--- src/rtl/prio_encode_rr_pkg.sv ---
// Shared definitions for the registered priority encoder: index-width helper and mode encodings.
package prio_pkg;

    localparam logic MODE_FIXED = 1'b0;
    localparam logic MODE_RR    = 1'b1;

    // Index width that never collapses to zero bits, so a two-line encoder still gets a 1-bit index.
    function automatic int clog2_min1(input int n);
        return ($clog2(n) < 1) ? 1 : $clog2(n);
    endfunction

endpackage

--- src/rtl/prio_encode_rr_if.sv ---
// Request/grant bundle between a requester group and the priority encoder.
interface prio_encode_rr_if #(parameter int N = 8);
    import prio_pkg::*;

    localparam int W = clog2_min1(N);

    logic         en;
    logic         mode;
    logic [N-1:0] req;
    logic         out_ready;
    logic         out_valid;
    logic [W-1:0] idx;
    logic [N-1:0] onehot;
    logic         idc;

    modport slave (
        input  en, mode, req, out_ready,
        output out_valid, idx, onehot, idc
    );

    modport master (
        output en, mode, req, out_ready,
        input  out_valid, idx, onehot, idc
    );

endinterface

--- src/rtl/prio_encode_rr_scan.sv ---
// Combinational search for the first set request, walking downward from start-1 with wrap mod N.
module prio_scan #(
    parameter int N = 8
) (
    input  logic [N-1:0]                      req,
    input  logic [prio_pkg::clog2_min1(N)-1:0] start,
    input  logic                              rr,
    output logic                              found,
    output logic [prio_pkg::clog2_min1(N)-1:0] win
);
    import prio_pkg::*;

    localparam int W = clog2_min1(N);

    // Visit candidates from lowest to highest priority so the highest-priority hit is written last.
    always_comb begin
        int sIdx;
        int j;
        found = 1'b0;
        win   = '0;
        j     = 0;
        sIdx  = N - 1;
        if (rr && (start != '0)) begin
            sIdx = int'(start) - 1;
        end
        for (int k = N - 1; k >= 0; k--) begin
            j = (sIdx - k + N) % N;
            if (req[j]) begin
                found = 1'b1;
                win   = W'(j);
            end
        end
    end

endmodule

--- src/rtl/prio_encode_rr.sv ---
// Registered fixed/round-robin priority encoder with a valid/ready output stage.
module prio_encode_rr #(
    parameter int N = 8
) (
    input  logic                clk,
    input  logic                rst_n,
    prio_encode_rr_if.slave     bus
);
    import prio_pkg::*;

    localparam int W = clog2_min1(N);

    logic         r_valid;
    logic [W-1:0] r_idx;
    logic [N-1:0] r_onehot;
    logic         r_idc;
    logic [W-1:0] r_ptr;

    logic         w_load;
    logic         w_found;
    logic [W-1:0] w_win;
    logic [N-1:0] w_onehot;

    prio_scan #(.N(N)) u_scan (
        .req   (bus.req),
        .start (r_ptr),
        .rr    (bus.mode == MODE_RR),
        .found (w_found),
        .win   (w_win)
    );

    // A stalled grant blocks sampling; new requests arriving meanwhile are dropped, not queued.
    assign w_load   = bus.en && (!r_valid || bus.out_ready);
    assign w_onehot = w_found ? (N'(1) << w_win) : '0;

    always_ff @(posedge clk or negedge rst_n) begin
        if (!rst_n) begin
            r_valid  <= 1'b0;
            r_idx    <= '0;
            r_onehot <= '0;
            r_idc    <= 1'b0;
            r_ptr    <= '0;
        end else if (w_load) begin
            r_valid  <= w_found;
            r_idc    <= w_found;
            r_idx    <= w_found ? w_win : '0;
            r_onehot <= w_onehot;
            if (w_found && (bus.mode == MODE_RR)) begin
                r_ptr <= w_win;
            end
        end else if (r_valid && bus.out_ready) begin
            r_valid  <= 1'b0;
            r_onehot <= '0;
        end
    end

    assign bus.out_valid = r_valid;
    assign bus.idx       = r_idx;
    assign bus.onehot    = r_onehot;
    assign bus.idc       = r_idc;

endmodule

--- src/flat_wrapper.sv ---
// flat-port wrapper written by rule: the top's interface ports become plain ports
module prio_encode_rr_flat import prio_pkg::*;
#(
    parameter int N = 8
)
  (clk, rst_n, bus_en, bus_mode, bus_req, bus_out_ready, bus_out_valid, bus_idx, bus_onehot, bus_idc);
  prio_encode_rr_if #(.N(N)) bus_i ();
  input  logic clk;
  input  logic rst_n;
  input wire logic [$bits(bus_i.en)-1:0] bus_en;
  input wire logic [$bits(bus_i.mode)-1:0] bus_mode;
  input wire logic [$bits(bus_i.req)-1:0] bus_req;
  input wire logic [$bits(bus_i.out_ready)-1:0] bus_out_ready;
  output wire logic [$bits(bus_i.out_valid)-1:0] bus_out_valid;
  output wire logic [$bits(bus_i.idx)-1:0] bus_idx;
  output wire logic [$bits(bus_i.onehot)-1:0] bus_onehot;
  output wire logic [$bits(bus_i.idc)-1:0] bus_idc;
  assign bus_i.en = bus_en;
  assign bus_i.mode = bus_mode;
  assign bus_i.req = bus_req;
  assign bus_i.out_ready = bus_out_ready;
  assign bus_out_valid = bus_i.out_valid;
  assign bus_idx = bus_i.idx;
  assign bus_onehot = bus_i.onehot;
  assign bus_idc = bus_i.idc;
  prio_encode_rr #(.N(N)) u_core (.clk(clk), .rst_n(rst_n), .bus(bus_i));
endmodule
--- config.mk ---
export PLATFORM = ihp-sg13g2
export DESIGN_NAME = prio_encode_rr_flat
export DESIGN_NICKNAME = d
export VERILOG_FILES = /design/src/rtl/prio_encode_rr_pkg.sv /design/src/rtl/prio_encode_rr_if.sv /design/src/rtl/prio_encode_rr_scan.sv /design/src/rtl/prio_encode_rr.sv /design/src/flat_wrapper.sv
export SDC_FILE = /design/constraint.sdc
export NUM_CORES = 1
export LEC_CHECK = 0
export ABC_AREA = 1
export BUFFER_PORTS_ARGS = -buffer_cell sg13g2_buf_2
export CORE_MARGIN = 24
export CORE_UTILIZATION = 62
export CTS_CLUSTER_DIAMETER = 200
export CTS_CLUSTER_SIZE = 5
export DETAILED_ROUTE_END_ITERATION = 10
export GPL_ROUTABILITY_DRIVEN = 0
export GPL_TIMING_DRIVEN = 0
export PLACE_DENSITY = 0.88
export REMOVE_ABC_BUFFERS = 1
export SETUP_SLACK_MARGIN = 0.02
export SLEW_MARGIN = 20
export SYNTH_ARGS = -nofsm -noshare
export SYNTH_HDL_FRONTEND = slang
export SYNTH_SLANG_ARGS = --single-unit
--- constraint.sdc ---
create_clock -name clk -period 4.1 [get_ports clk]
set_input_delay 0.205 -clock clk [delete_from_list [all_inputs] [get_ports clk]]
set_output_delay 0.205 -clock clk [all_outputs]
set_load 0.02 [all_outputs]
==> qor.txt, run 1 <==
Status = complete, no violations
Sw frac = 47.22%
TritonCTS clock tree = done
TAP cells = 0
Max-fanout violation count = 0
Max Buffers Root-to-Sink = 2
First-pass DRT Iterations = 4
Slew headroom = 88.55%
CTS Root Cell = buf_2
Hold Path Class = input pin to flop
Clock share of power = 5.6%
Internal power = 0.0005124 W
Setup TNS = 0 ns
Final Util = 71.78%
WL final = 4.920 mm
CORE AREA = 3832 sq um
Power density over the cells = 353.0 nW/um^2
# setup viols final = 0
GR Util All Layers = 5.686%
Hold Path Origin = bus_out_ready
First-pass GRT wire length = 8.136 mm
Worst-Margin Slew = 0.2870 ns
Final Slew Violations = 0
Hold_ws = 0.1883 ns
VDD IR-drop max = 6.011 mV
Vias per cell = 5.675
Final nets = 267
Die extent in y = 111.6 um
Remaining global-route overflow = 0
Final Hold Vio Count = 0
Metal3 wire len = 2.063 mm
CTS resizes = 0
Sw power = 0.0004585 W
Sequential-to-total area share from yosys stat = 31.21%
Filler Cell Count = 225
Clk Latency, worst-skew pair = 0.18 ns
Worst Setup End Kind = flop
Sequential share of power = 32.3%
Area of the multi-input gates = 1508 sq um
Mean post-synth cell area = 11.52 sq um
WL Metal2 = 2.734 mm
Die Wd = 111.6 um
Post-synthesis instance total = 218
Type of origin of the critical path = flop
Warning count from the yosys run = 1
Skew final = 0.006069 ns
Maxcap violations = 0
LEAKAGE = 75.41 nW
Ports = 26
Inst Count DP = 247
Period Utilization, post-route = 56.85%
CTS buffer count = 5
Worst EP arrival = 2.39 ns
Reg area = 783.8 sq um
Post-CTS Setup Bufs = 0
Initial Util = 65.53%
CP max FO = 8
Launch point of the worst path = u_core.r_ptr[0]
CTS hold repair buffers = 0
Top sig layer = Metal4
Most frequent cell on the critical path = nand2_2
Crit path cell chain = nand2_2 > buf_1 > buf_1 > nand2_2 > nand2_2 > buf_1 > buf_1 > nand3_1 > nand3_1 > nand3_1 > nand2_2 > a21oi_1 > nand2_1 > nand2_1 > nand2_2 > nand2_2 > nand2_2 > nand2_2 > nand2_2 > nand3_1 > nand2_1
CP Buf/Inv Count = 4
Flop and latch count out of synthesis = 16
Vias in the first global route = 1428
Post-Syn Area = 2511 sq um
PortBufs = 25
Detailed Route Iter0 Violations = 82
Critical Setup Path Class = flop to flop
Largest net degree at the start of global routing = 9
Unique masters post-synth = 22
Via count = 1430
Metal4 wire len = 122 um
WP data required = 4.15 ns
Worst-path clk slew = 0.04 ns
Drc violations = 0
Top FF cell, synth = dfrbpq_1
Layout cell share with drive strength beyond 1 = 23.02%
Ant diodes = 0
Fin crit period = 2.331 ns
Delay-heaviest family, CP = simple AND/OR/NAND/NOR gates
Initial antenna violation count = 0
H-Tree Depth = 2
Achievable Freq = 429.0 MHz
Logic pwr share = 62.1%
Clock Sinks = 16
RSZ-0062 raised after global routing = false
Die ar. = 12460 sq um
Slowest-stage cell, CP = dfrbpq_1
Largest stage delay on the critical path = 0.23 ns
Non-Filler Instances = 252
WL/cell = 19.52 um
R2r startpoint = u_core.r_ptr[0]
Synth-to-Final Area Change = 9.538%
Row count = 16
Post-DP HPWL = 4.179 mm
Post-DRT Antenna Nets = 0
cell families after synthesis:
group                  Yosys count  synth area share (%)
AND/OR/NAND/NOR                149                 50.07
AO/OA/AOI/OAI                   26                 9.971
flip-flops                      16                 31.21
buffers and inverters           27                 8.743
layout make-up:
class                      count  share of cell area [%]
multi-input combinational    175                   54.82
clock buffer                   5                   1.649
timing repair buffer          32                   10.09
inverter                      24                   4.947
sequential                    16                   28.50
registers in the layout, indices dropped and copies added (netlist names):
name and count:
u_core.bus.idc 1, u_core.bus.out_valid 1, u_core.bus.idx 3, u_core.r_ptr 3
u_core.bus.onehot 8
Yosys cell counts, types with 3 or more instances:
cell | count | area share [%]
a21oi_1 | 10 | 3.6
dfrbpq_1 | 16 | 31
inv_1 | 21 | 4.6
inv_2 | 3 | 0.87
nand2_1 | 71 | 21
nand2_2 | 19 | 8.2
nand2b_1 | 3 | 1.1
nand3_1 | 25 | 9.0
nand4_1 | 6 | 2.6
nor2_1 | 15 | 4.3
nor2_2 | 3 | 1.3
o21ai_1 | 13 | 4.7
layer usage:
| layer | GRT usage [%] | vias to the layer above |
|---|---|---|
| Metal4 | 0 | 0 |
| Metal2 | 14.38 | 616 |
| Metal1 | - | 783 |
| Metal5 | 0 | - |
| Metal3 | 8.996 | 31 |
power groups by stage:
stage          sequential (W)  combinational [W]  clock [W]
2_1_floorplan        0.000335           0.000431          0
3_3_place_gp         0.000314           0.000574          0
3_5_place_dp         0.000318           0.000600          0
4_1_cts              0.000314           0.000603  0.0000561
5_1_grt              0.000319           0.000686  0.0000628
6_report             0.000313           0.000603  0.0000544
through the flow:
step | power, W | worst slack (ns) | cell area [sq um]
floorplan | 0.0007658 | 2.436 | 2428
global placement | 0.0008877 | 2.042 | 2654
detailed placement | 0.0009172 | 1.743 | 2705
CTS | 0.0009730 | 1.795 | 2751
global route | 0.001068 | 1.539 | 2751
finish | 0.0009709 | 1.769 | 2751
final timing paths:
kind,to,slack (ns),cells past startpoint
worst max-delay path,u_core.bus.onehot[3],1.77,21
worst min-delay path,u_core.bus.out_valid,0.19,2
worst max register to register,u_core.bus.onehot[3],1.77,21
worst min register to register,u_core.bus.onehot[4],0.30,2
max in group asynchronous,u_core.r_ptr[0],3.37,3
min in group asynchronous,u_core.bus.out_valid,0.20,1
placed cells by master, fill, tap and decap left out:
master / count
nand2_1: 71
buf_2: 30
nand3_1: 25
inv_1: 21
nand2_2: 19
dfrbpq_1: 16
nor2_1: 15
o21ai_1: 13
a21oi_1: 10
buf_1: 7
nand4_1: 6
inv_2: 3
nand2b_1: 3
nor2_2: 3
and2_1: 2
and3_1: 2
a21oi_2: 2
nor3_1: 1
nor2b_2: 1
nor2b_1: 1
a21o_1: 1
Power figures use the tool's default switching activity.
==> run 2, diff against run 1 <==
- CORE_UTILIZATION: 62 -> 57
- PLACE_DENSITY: 0.88 -> 0.82
- clock period: 4.1 -> 2.4 ns (I/O delays scaled with it)
==> qor.txt, run 2 (synthesis gave the netlist of run 1 again) <==
Maxcap violations = 0 (unchanged)
CTS hold repair buffers = 0 (unchanged)
CTS Root Cell = buf_2 (unchanged)
PortBufs = 25 (unchanged)
Vias in the first global route = 1428 (unchanged)
Achievable Freq = 459.1 MHz (was 429.0 MHz)
Status = complete, no violations (unchanged)
Max-fanout violation count = 0 (unchanged)
H-Tree Depth = 2 (unchanged)
Largest stage delay on the critical path = 0.23 ns (about the same)
Worst-path clk slew = 0.05 ns (was 0.04 ns)
Die extent in y = 114.4 um (was 111.6 um)
Final nets = 267 (unchanged)
Slowest-stage cell, CP = dfrbpq_1 (unchanged)
Clock Sinks = 16 (unchanged)
Layout cell share with drive strength beyond 1 = 23.81% (was 23.02%)
Worst-Margin Slew = 0.2901 ns (was 0.2870 ns)
VDD IR-drop max = 5.790 mV (was 6.011 mV)
Initial Util = 62.68% (was 65.53%)
Area of the multi-input gates = 1511 sq um (was 1508 sq um)
Drc violations = 0 (unchanged)
CP max FO = 8 (unchanged)
Slew headroom = 88.43% (was 88.55%)
Die Wd = 114.4 um (was 111.6 um)
Type of origin of the critical path = flop (unchanged)
CORE AREA = 4006 sq um (was 3832 sq um)
Post-DP HPWL = 4.473 mm (was 4.179 mm)
Final Util = 68.93% (was 71.78%)
Skew final = 0.002042 ns (was 0.006069 ns)
WL final = 5.209 mm (was 4.920 mm)
Via count = 1486 (was 1430)
Vias per cell = 5.897 (was 5.675)
Ant diodes = 0 (unchanged)
LEAKAGE = 87.96 nW (was 75.41 nW)
GR Util All Layers = 5.686% (about the same)
Row count = 16 (unchanged)
Clk Latency, worst-skew pair = 0.18 ns (about the same)
Remaining global-route overflow = 0 (unchanged)
Reg area = 783.8 sq um (unchanged)
Post-DRT Antenna Nets = 0 (unchanged)
Critical Setup Path Class = flop to flop (unchanged)
Commonest non-fill, non-tap cell in the layout = nand2_1 (unchanged)
Die ar. = 13080 sq um (was 12460 sq um)
Detailed Route Iter0 Violations = 164 (was 82)
Initial antenna violation count = 0 (unchanged)
Largest net degree at the start of global routing = 9 (unchanged)
Max Buffers Root-to-Sink = 2 (unchanged)
Worst EP arrival = 2.24 ns (was 2.39 ns)
RSZ-0062 raised after global routing = false (unchanged)
First-pass DRT Iterations = 4 (unchanged)
Synth-to-Final Area Change = 9.971% (was 9.538%)
Filler Cell Count = 231 (was 225)
Power density over the cells = 609.6 nW/um^2 (was 353.0 nW/um^2)
WP data required = 2.46 ns (was 4.15 ns)
Crit path cell chain = nand2_2 > buf_1 > buf_4 > nand2_2 > nand2_2 > buf_1 > inv_2 > nand2_2 > nand3_1 > nand3_1 > nand2_2 > nor2_2 > nand2_2 > nand2_2 > nand2_2 > nand2_2 > nand2_2 > nand2_2 > nand2_2 > nand2_2 > nand3_1 > nand2_1 (was nand2_2 > buf_1 > buf_1 > nand2_2 > nand2_2 > buf_1 > buf_1 > nand3_1 > nand3_1 > nand3_1 > nand2_2 > a21oi_1 > nand2_1 > nand2_1 > nand2_2 > nand2_2 > nand2_2 > nand2_2 > nand2_2 > nand3_1 > nand2_1)
TritonCTS clock tree = done (unchanged)
First-pass GRT wire length = 8.416 mm (was 8.136 mm)
Most frequent cells in the layout = 71 x nand2_1, 30 x buf_2, 25 x nand3_1 (unchanged)
Period Utilization, post-route = 90.76% (was 56.85%)
WL/cell = 20.67 um (was 19.52 um)
Final Slew Violations = 0 (unchanged)
Worst Setup End Kind = flop (unchanged)
# setup viols final = 0 (unchanged)
Fin crit period = 2.178 ns (was 2.331 ns)
Final Hold Vio Count = 0 (unchanged)
CTS buffer count = 5 (unchanged)
TAP cells = 0 (unchanged)
Number of flip-flops under the largest register name = 8 (unchanged)
Ports = 26 (unchanged)
Most frequent cell on the critical path = nand2_2 (unchanged)
Setup TNS = 0 ns (unchanged)
Hold Path Class = input pin to flop (unchanged)
## run 2: cell types whose count changed in the layout (fill, tap and decap cells not counted)
cell / before / now
buf_1: 7 / 6
nor2_1: 15 / 14
buf_4: 0 / 1
nor2_2: 3 / 4
## run 2: layout make-up
type | count | area share (%)
multi-input combinational | 175 | 54.73
sequential | 16 | 28.38
timing repair buffer | 32 | 10.32
inverter | 24 | 4.928
clock buffer | 5 | 1.643
## run 2: path summary, 6_finish.rpt
check                                          start                   end  slack [ns]  cells after the start
worst max-delay path                 u_core.r_ptr[0]  u_core.bus.onehot[6]        0.22                     22
worst min-delay path                   bus_out_ready  u_core.bus.out_valid        0.11                      2
worst max register to register       u_core.r_ptr[0]  u_core.bus.onehot[6]        0.22                     22
worst min register to register  u_core.bus.onehot[1]  u_core.bus.onehot[1]        0.30                      2
max in group asynchronous                      rst_n     u_core.bus.idx[0]        2.02                      2
min in group asynchronous                      rst_n       u_core.r_ptr[0]        0.35                      2
## run 2: repair_timing
item | 4_1_cts | 5_1_grt
gates resized for setup | 0 | 3
endpoints found under the hold margin | 0 | 0
endpoints found under the setup margin | 0 | 12
setup buffers | 0 | 0
## run 2: critical path, delay by kind of cell, from the launching register on
kind	cells	cell delay, ns
buf+inv	4	0.59
simple gates	18	1.24
flops	1	0.23
## run 2: routing by layer
metal	up-vias	track usage [%]	wire, um	share of wire, %
Metal5	-	0	0	0
Metal4	0	0.1108	233	4.5
Metal3	50	8.868	2211	42
Metal2	651	14.44	2765	53
Metal1	785	-	-	-
## run 2: power by group
group	internal [W]	switching, W
clock	0.0000411	0.0000533
sequential	0.000495	0.0000393
combinational	0.000343	0.000712
## run 2: per-stage QoR
stage / setup slack (ns) / instance area, sq um / hold WS [ns] / instances / power (W)
finish: 0.2218 / 2762 / 0.1088 / 252 / 0.001683
global route: 0.009917 / 2762 / 0.09429 / 252 / 0.001840
CTS: 0.1600 / 2751 / 0.09894 / 252 / 0.001672
detailed placement: 0.1813 / 2705 / 0.2854 / 247 / 0.001577
global placement: 0.4233 / 2654 / 0.2811 / 240 / 0.001512
floorplan: 0.7356 / 2428 / 0.2018 / 215 / 0.001308
==> run 3, diff against run 2 <==
- CORE_UTILIZATION: 57 -> 58
- SYNTH_HIERARCHICAL: default -> 1
==> qor.txt, run 3 <==
Status = complete, no violations (unchanged)
Most frequent cell after synthesis = nand2_1 (unchanged)
Achievable Freq = 484.5 MHz (was 459.1 MHz)
Die extent in y = 116.4 um (was 114.4 um)
Vias in the first global route = 1555 (was 1428)
Die Wd = 116.4 um (was 114.4 um)
Unique masters post-synth = 23 (was 22)
Drc violations = 0 (unchanged)
Post-synthesis instance total = 233 (was 218)
Fin crit period = 2.064 ns (was 2.178 ns)
Crit path cell chain = buf_2 > buf_1 > buf_2 > nand2_2 > buf_1 > buf_2 > a21oi_2 > nand2_1 > nand2_2 > nor2b_2 > inv_2 > nand2_1 > nand3_1 > nand2_1 > nand2_1 > nand2_1 > nand2_1 > nand2_1 > nand2_1 > inv_1 > nand4_1 > nand2_1 (was nand2_2 > buf_1 > buf_4 > nand2_2 > nand2_2 > buf_1 > inv_2 > nand2_2 > nand3_1 > nand3_1 > nand2_2 > nor2_2 > nand2_2 > nand2_2 > nand2_2 > nand2_2 > nand2_2 > nand2_2 > nand2_2 > nand2_2 > nand3_1 > nand2_1)
Critical Setup Path Class = input pin to flop (was flop to flop)
Layout cell share with drive strength beyond 1 = 27.04% (was 23.81%)
Final nets = 285 (was 267)
Mean post-synth cell area = 11.65 sq um (was 11.52 sq um)
Post-Syn Area = 2714 sq um (was 2511 sq um)
VDD IR-drop max = 6.424 mV (was 5.790 mV)
Power density over the cells = 541.2 nW/um^2 (was 609.6 nW/um^2)
Hold Path Class = input pin to async pin (was input pin to flop)
Initial Util = 61.97% (was 62.68%)
GR Util All Layers = 5.461% (was 5.686%)
TritonCTS clock tree = done (unchanged)
Initial antenna violation count = 0 (unchanged)
WL final = 5.219 mm (was 5.209 mm)
Skew final = 0.002657 ns (was 0.002042 ns)
Clock Sinks = 16 (unchanged)
Worst-Margin Slew = 0.2222 ns (was 0.2901 ns)
CORE AREA = 4380 sq um (was 4006 sq um)
Slowest-stage cell, CP = buf_2 (was dfrbpq_1)
Total Power = 0.001597 W (was 0.001683 W)
Top FF cell, synth = dfrbpq_1 (unchanged)
Setup TNS = 0 ns (unchanged)
Number of flip-flops under the largest register name = 8 (unchanged)
Worst EP arrival = 2.13 ns (was 2.24 ns)
Via count = 1533 (was 1486)
H-Tree Depth = 2 (unchanged)
Max-fanout violation count = 0 (unchanged)
Final Slew Violations = 0 (unchanged)
CTS Root Cell = buf_2 (unchanged)
PortBufs = 25 (unchanged)
LEAKAGE = 97.78 nW (was 87.96 nW)
Ports = 26 (unchanged)
Detailed Route Iter0 Violations = 66 (was 164)
Synth cell count leaders = 62 x nand2_1, 35 x nand3_1, 27 x nand2_2, 21 x inv_1, 21 x nor2_1 (was 71 x nand2_1, 25 x nand3_1, 21 x inv_1, 19 x nand2_2, 16 x dfrbpq_1)
Worst Setup End Kind = flop (unchanged)
Clk Latency, worst-skew pair = 0.18 ns (about the same)
First-pass DRT Iterations = 4 (unchanged)
Largest net degree at the start of global routing = 9 (unchanged)
Slew headroom = 91.14% (was 88.43%)
WP data required = 2.46 ns (about the same)
R2R depth = 20 (was 22)
WL/cell = 19.33 um (was 20.67 um)
Post-CTS Setup Bufs = 0 (unchanged)
CTS hold repair buffers = 0 (unchanged)
Top cell type by total area after synthesis = dfrbpq_1 (unchanged)
Warning count from the yosys run = 5 (was 1)
Row count = 17 (was 16)
Most frequent cell on the critical path = nand2_1 (was nand2_2)
Type of origin of the critical path = input pin (was flop)
Ant diodes = 0 (unchanged)
Commonest non-fill, non-tap cell in the layout = nand2_1 (unchanged)
CTS buffer count = 5 (unchanged)
CTS resizes = 0 (unchanged)
Sequential-to-total area share from yosys stat = 28.88% (was 31.21%)
Die ar. = 13550 sq um (was 13080 sq um)
Area share of the leading cell type in the synthesized netlist = 28.88% (was 31.21%)
First-pass GRT wire length = 8.661 mm (was 8.416 mm)
TAP cells = 0 (unchanged)
Inst Count DP = 265 (was 247)
Period Utilization, post-route = 86.00% (was 90.76%)
# setup viols final = 0 (unchanged)
Area contributors post-synth = dfrbpq_1 29%, nand2_1 17%, nand3_1 12% (was dfrbpq_1 31%, nand2_1 21%, nand3_1 9.0%)
Worst-path clk slew = 0.05 ns (about the same)
Non-Filler Instances = 270 (was 252)
Vias per cell = 5.678 (was 5.897)
Most frequent cells in the layout = 62 x nand2_1, 35 x nand3_1, 32 x buf_2 (was 71 x nand2_1, 30 x buf_2, 25 x nand3_1)
Post-DP HPWL = 4.375 mm (was 4.473 mm)
CP max FO = 8 (unchanged)
Final Hold Vio Count = 0 (unchanged)
Flop and latch count out of synthesis = 16 (unchanged)
Post-DRT Antenna Nets = 0 (unchanged)
Max Buffers Root-to-Sink = 2 (unchanged)
Synth-to-Final Area Change = 8.690% (was 9.971%)
Remaining global-route overflow = 0 (unchanged)
Largest stage delay on the critical path = 0.17 ns (was 0.23 ns)
RSZ-0062 raised after global routing = false (unchanged)
Maxcap violations = 0 (unchanged)
[run 3: cell types whose count changed after synthesis, moves of 2 or more]
cell      previous run  this run
a21oi_2              2         4
nand2_2             19        27
buf_8                1         5
nand2b_2             0         2
nand3_1             25        35
o21ai_1             13         5
nor2_1              15        21
a21oi_1             10         5
and3_1               2         0
nand2_1             71        62
nand4_1              6        13
[run 3: stage by stage]
step | setup slack, ns | area (sq um) | utilization (%) | hold slack [ns]
after floorplan | 0.5895 | 2573 | - | 0.2170
after global placement | 0.1999 | 2800 | 63.92 | 0.2836
after detailed placement | 0.03236 | 2901 | 66.24 | 0.2879
after CTS | 0.2277 | 2947 | 67.27 | 0.09579
after global routing | 0.06040 | 2950 | 67.36 | 0.08376
final | 0.3361 | 2950 | 67.36 | 0.1057
[run 3: metal layers]
layer   global-route usage [%]  wire (um)  vias to the layer above
Metal1                       -          -                      839
Metal2                   13.44       2772                      667
Metal3                   8.918       2341                       27
Metal4                       0        105                        0
Metal5                       0          0                        -
[run 3: worst max-delay path: cells and delay by family]
kind                   cells  cell delay (ns)
and+or+nand+nor           14             0.95
buffers and inverters      7             0.91
AOI/OAI and AO/OA          1             0.13
[run 3: final timing paths]
check	from	endpoint	slack, ns
max in group asynchronous	rst_n	u_core/bus.idx[1]	1.76
max	bus_mode	u_core/bus.onehot[1]	0.34
min in group clk	bus_mode	u_core/r_ptr[2]	0.14
min reg2reg	u_core/bus.idx[0]	u_core/bus.idx[0]	0.30
max reg2reg	u_core/r_ptr[0]	u_core/bus.onehot[1]	0.36
min	rst_n	u_core/bus.onehot[6]	0.11
[run 3: final cells by class]
type,instances,area [sq um]
Timing Repair Buffer,39,332.0
Multi-Input combinational cell,184,1635
Clock buffer,5,45.36
Inverter,26,154.2
Fill cell,266,1430
Sequential cell,16,783.8
[run 3: kinds of logic (layout without fill, tap and decap cells)]
family,count (synthesis),after routing,share of synthesized area (%)
buf+inv,33,70,10.90
simple gates,170,170,54.75
compound gates,14,14,5.481
flops,16,16,28.88
[run 3: report_power, final]
part | internal, W | total, W | switching (W)
sequential | 0.000500 | 0.000544 | 0.0000434
clock | 0.0000411 | 0.0000977 | 0.0000565
combinational | 0.000335 | 0.000955 | 0.000620
total | 0.000876 | 0.00160 | 0.000720
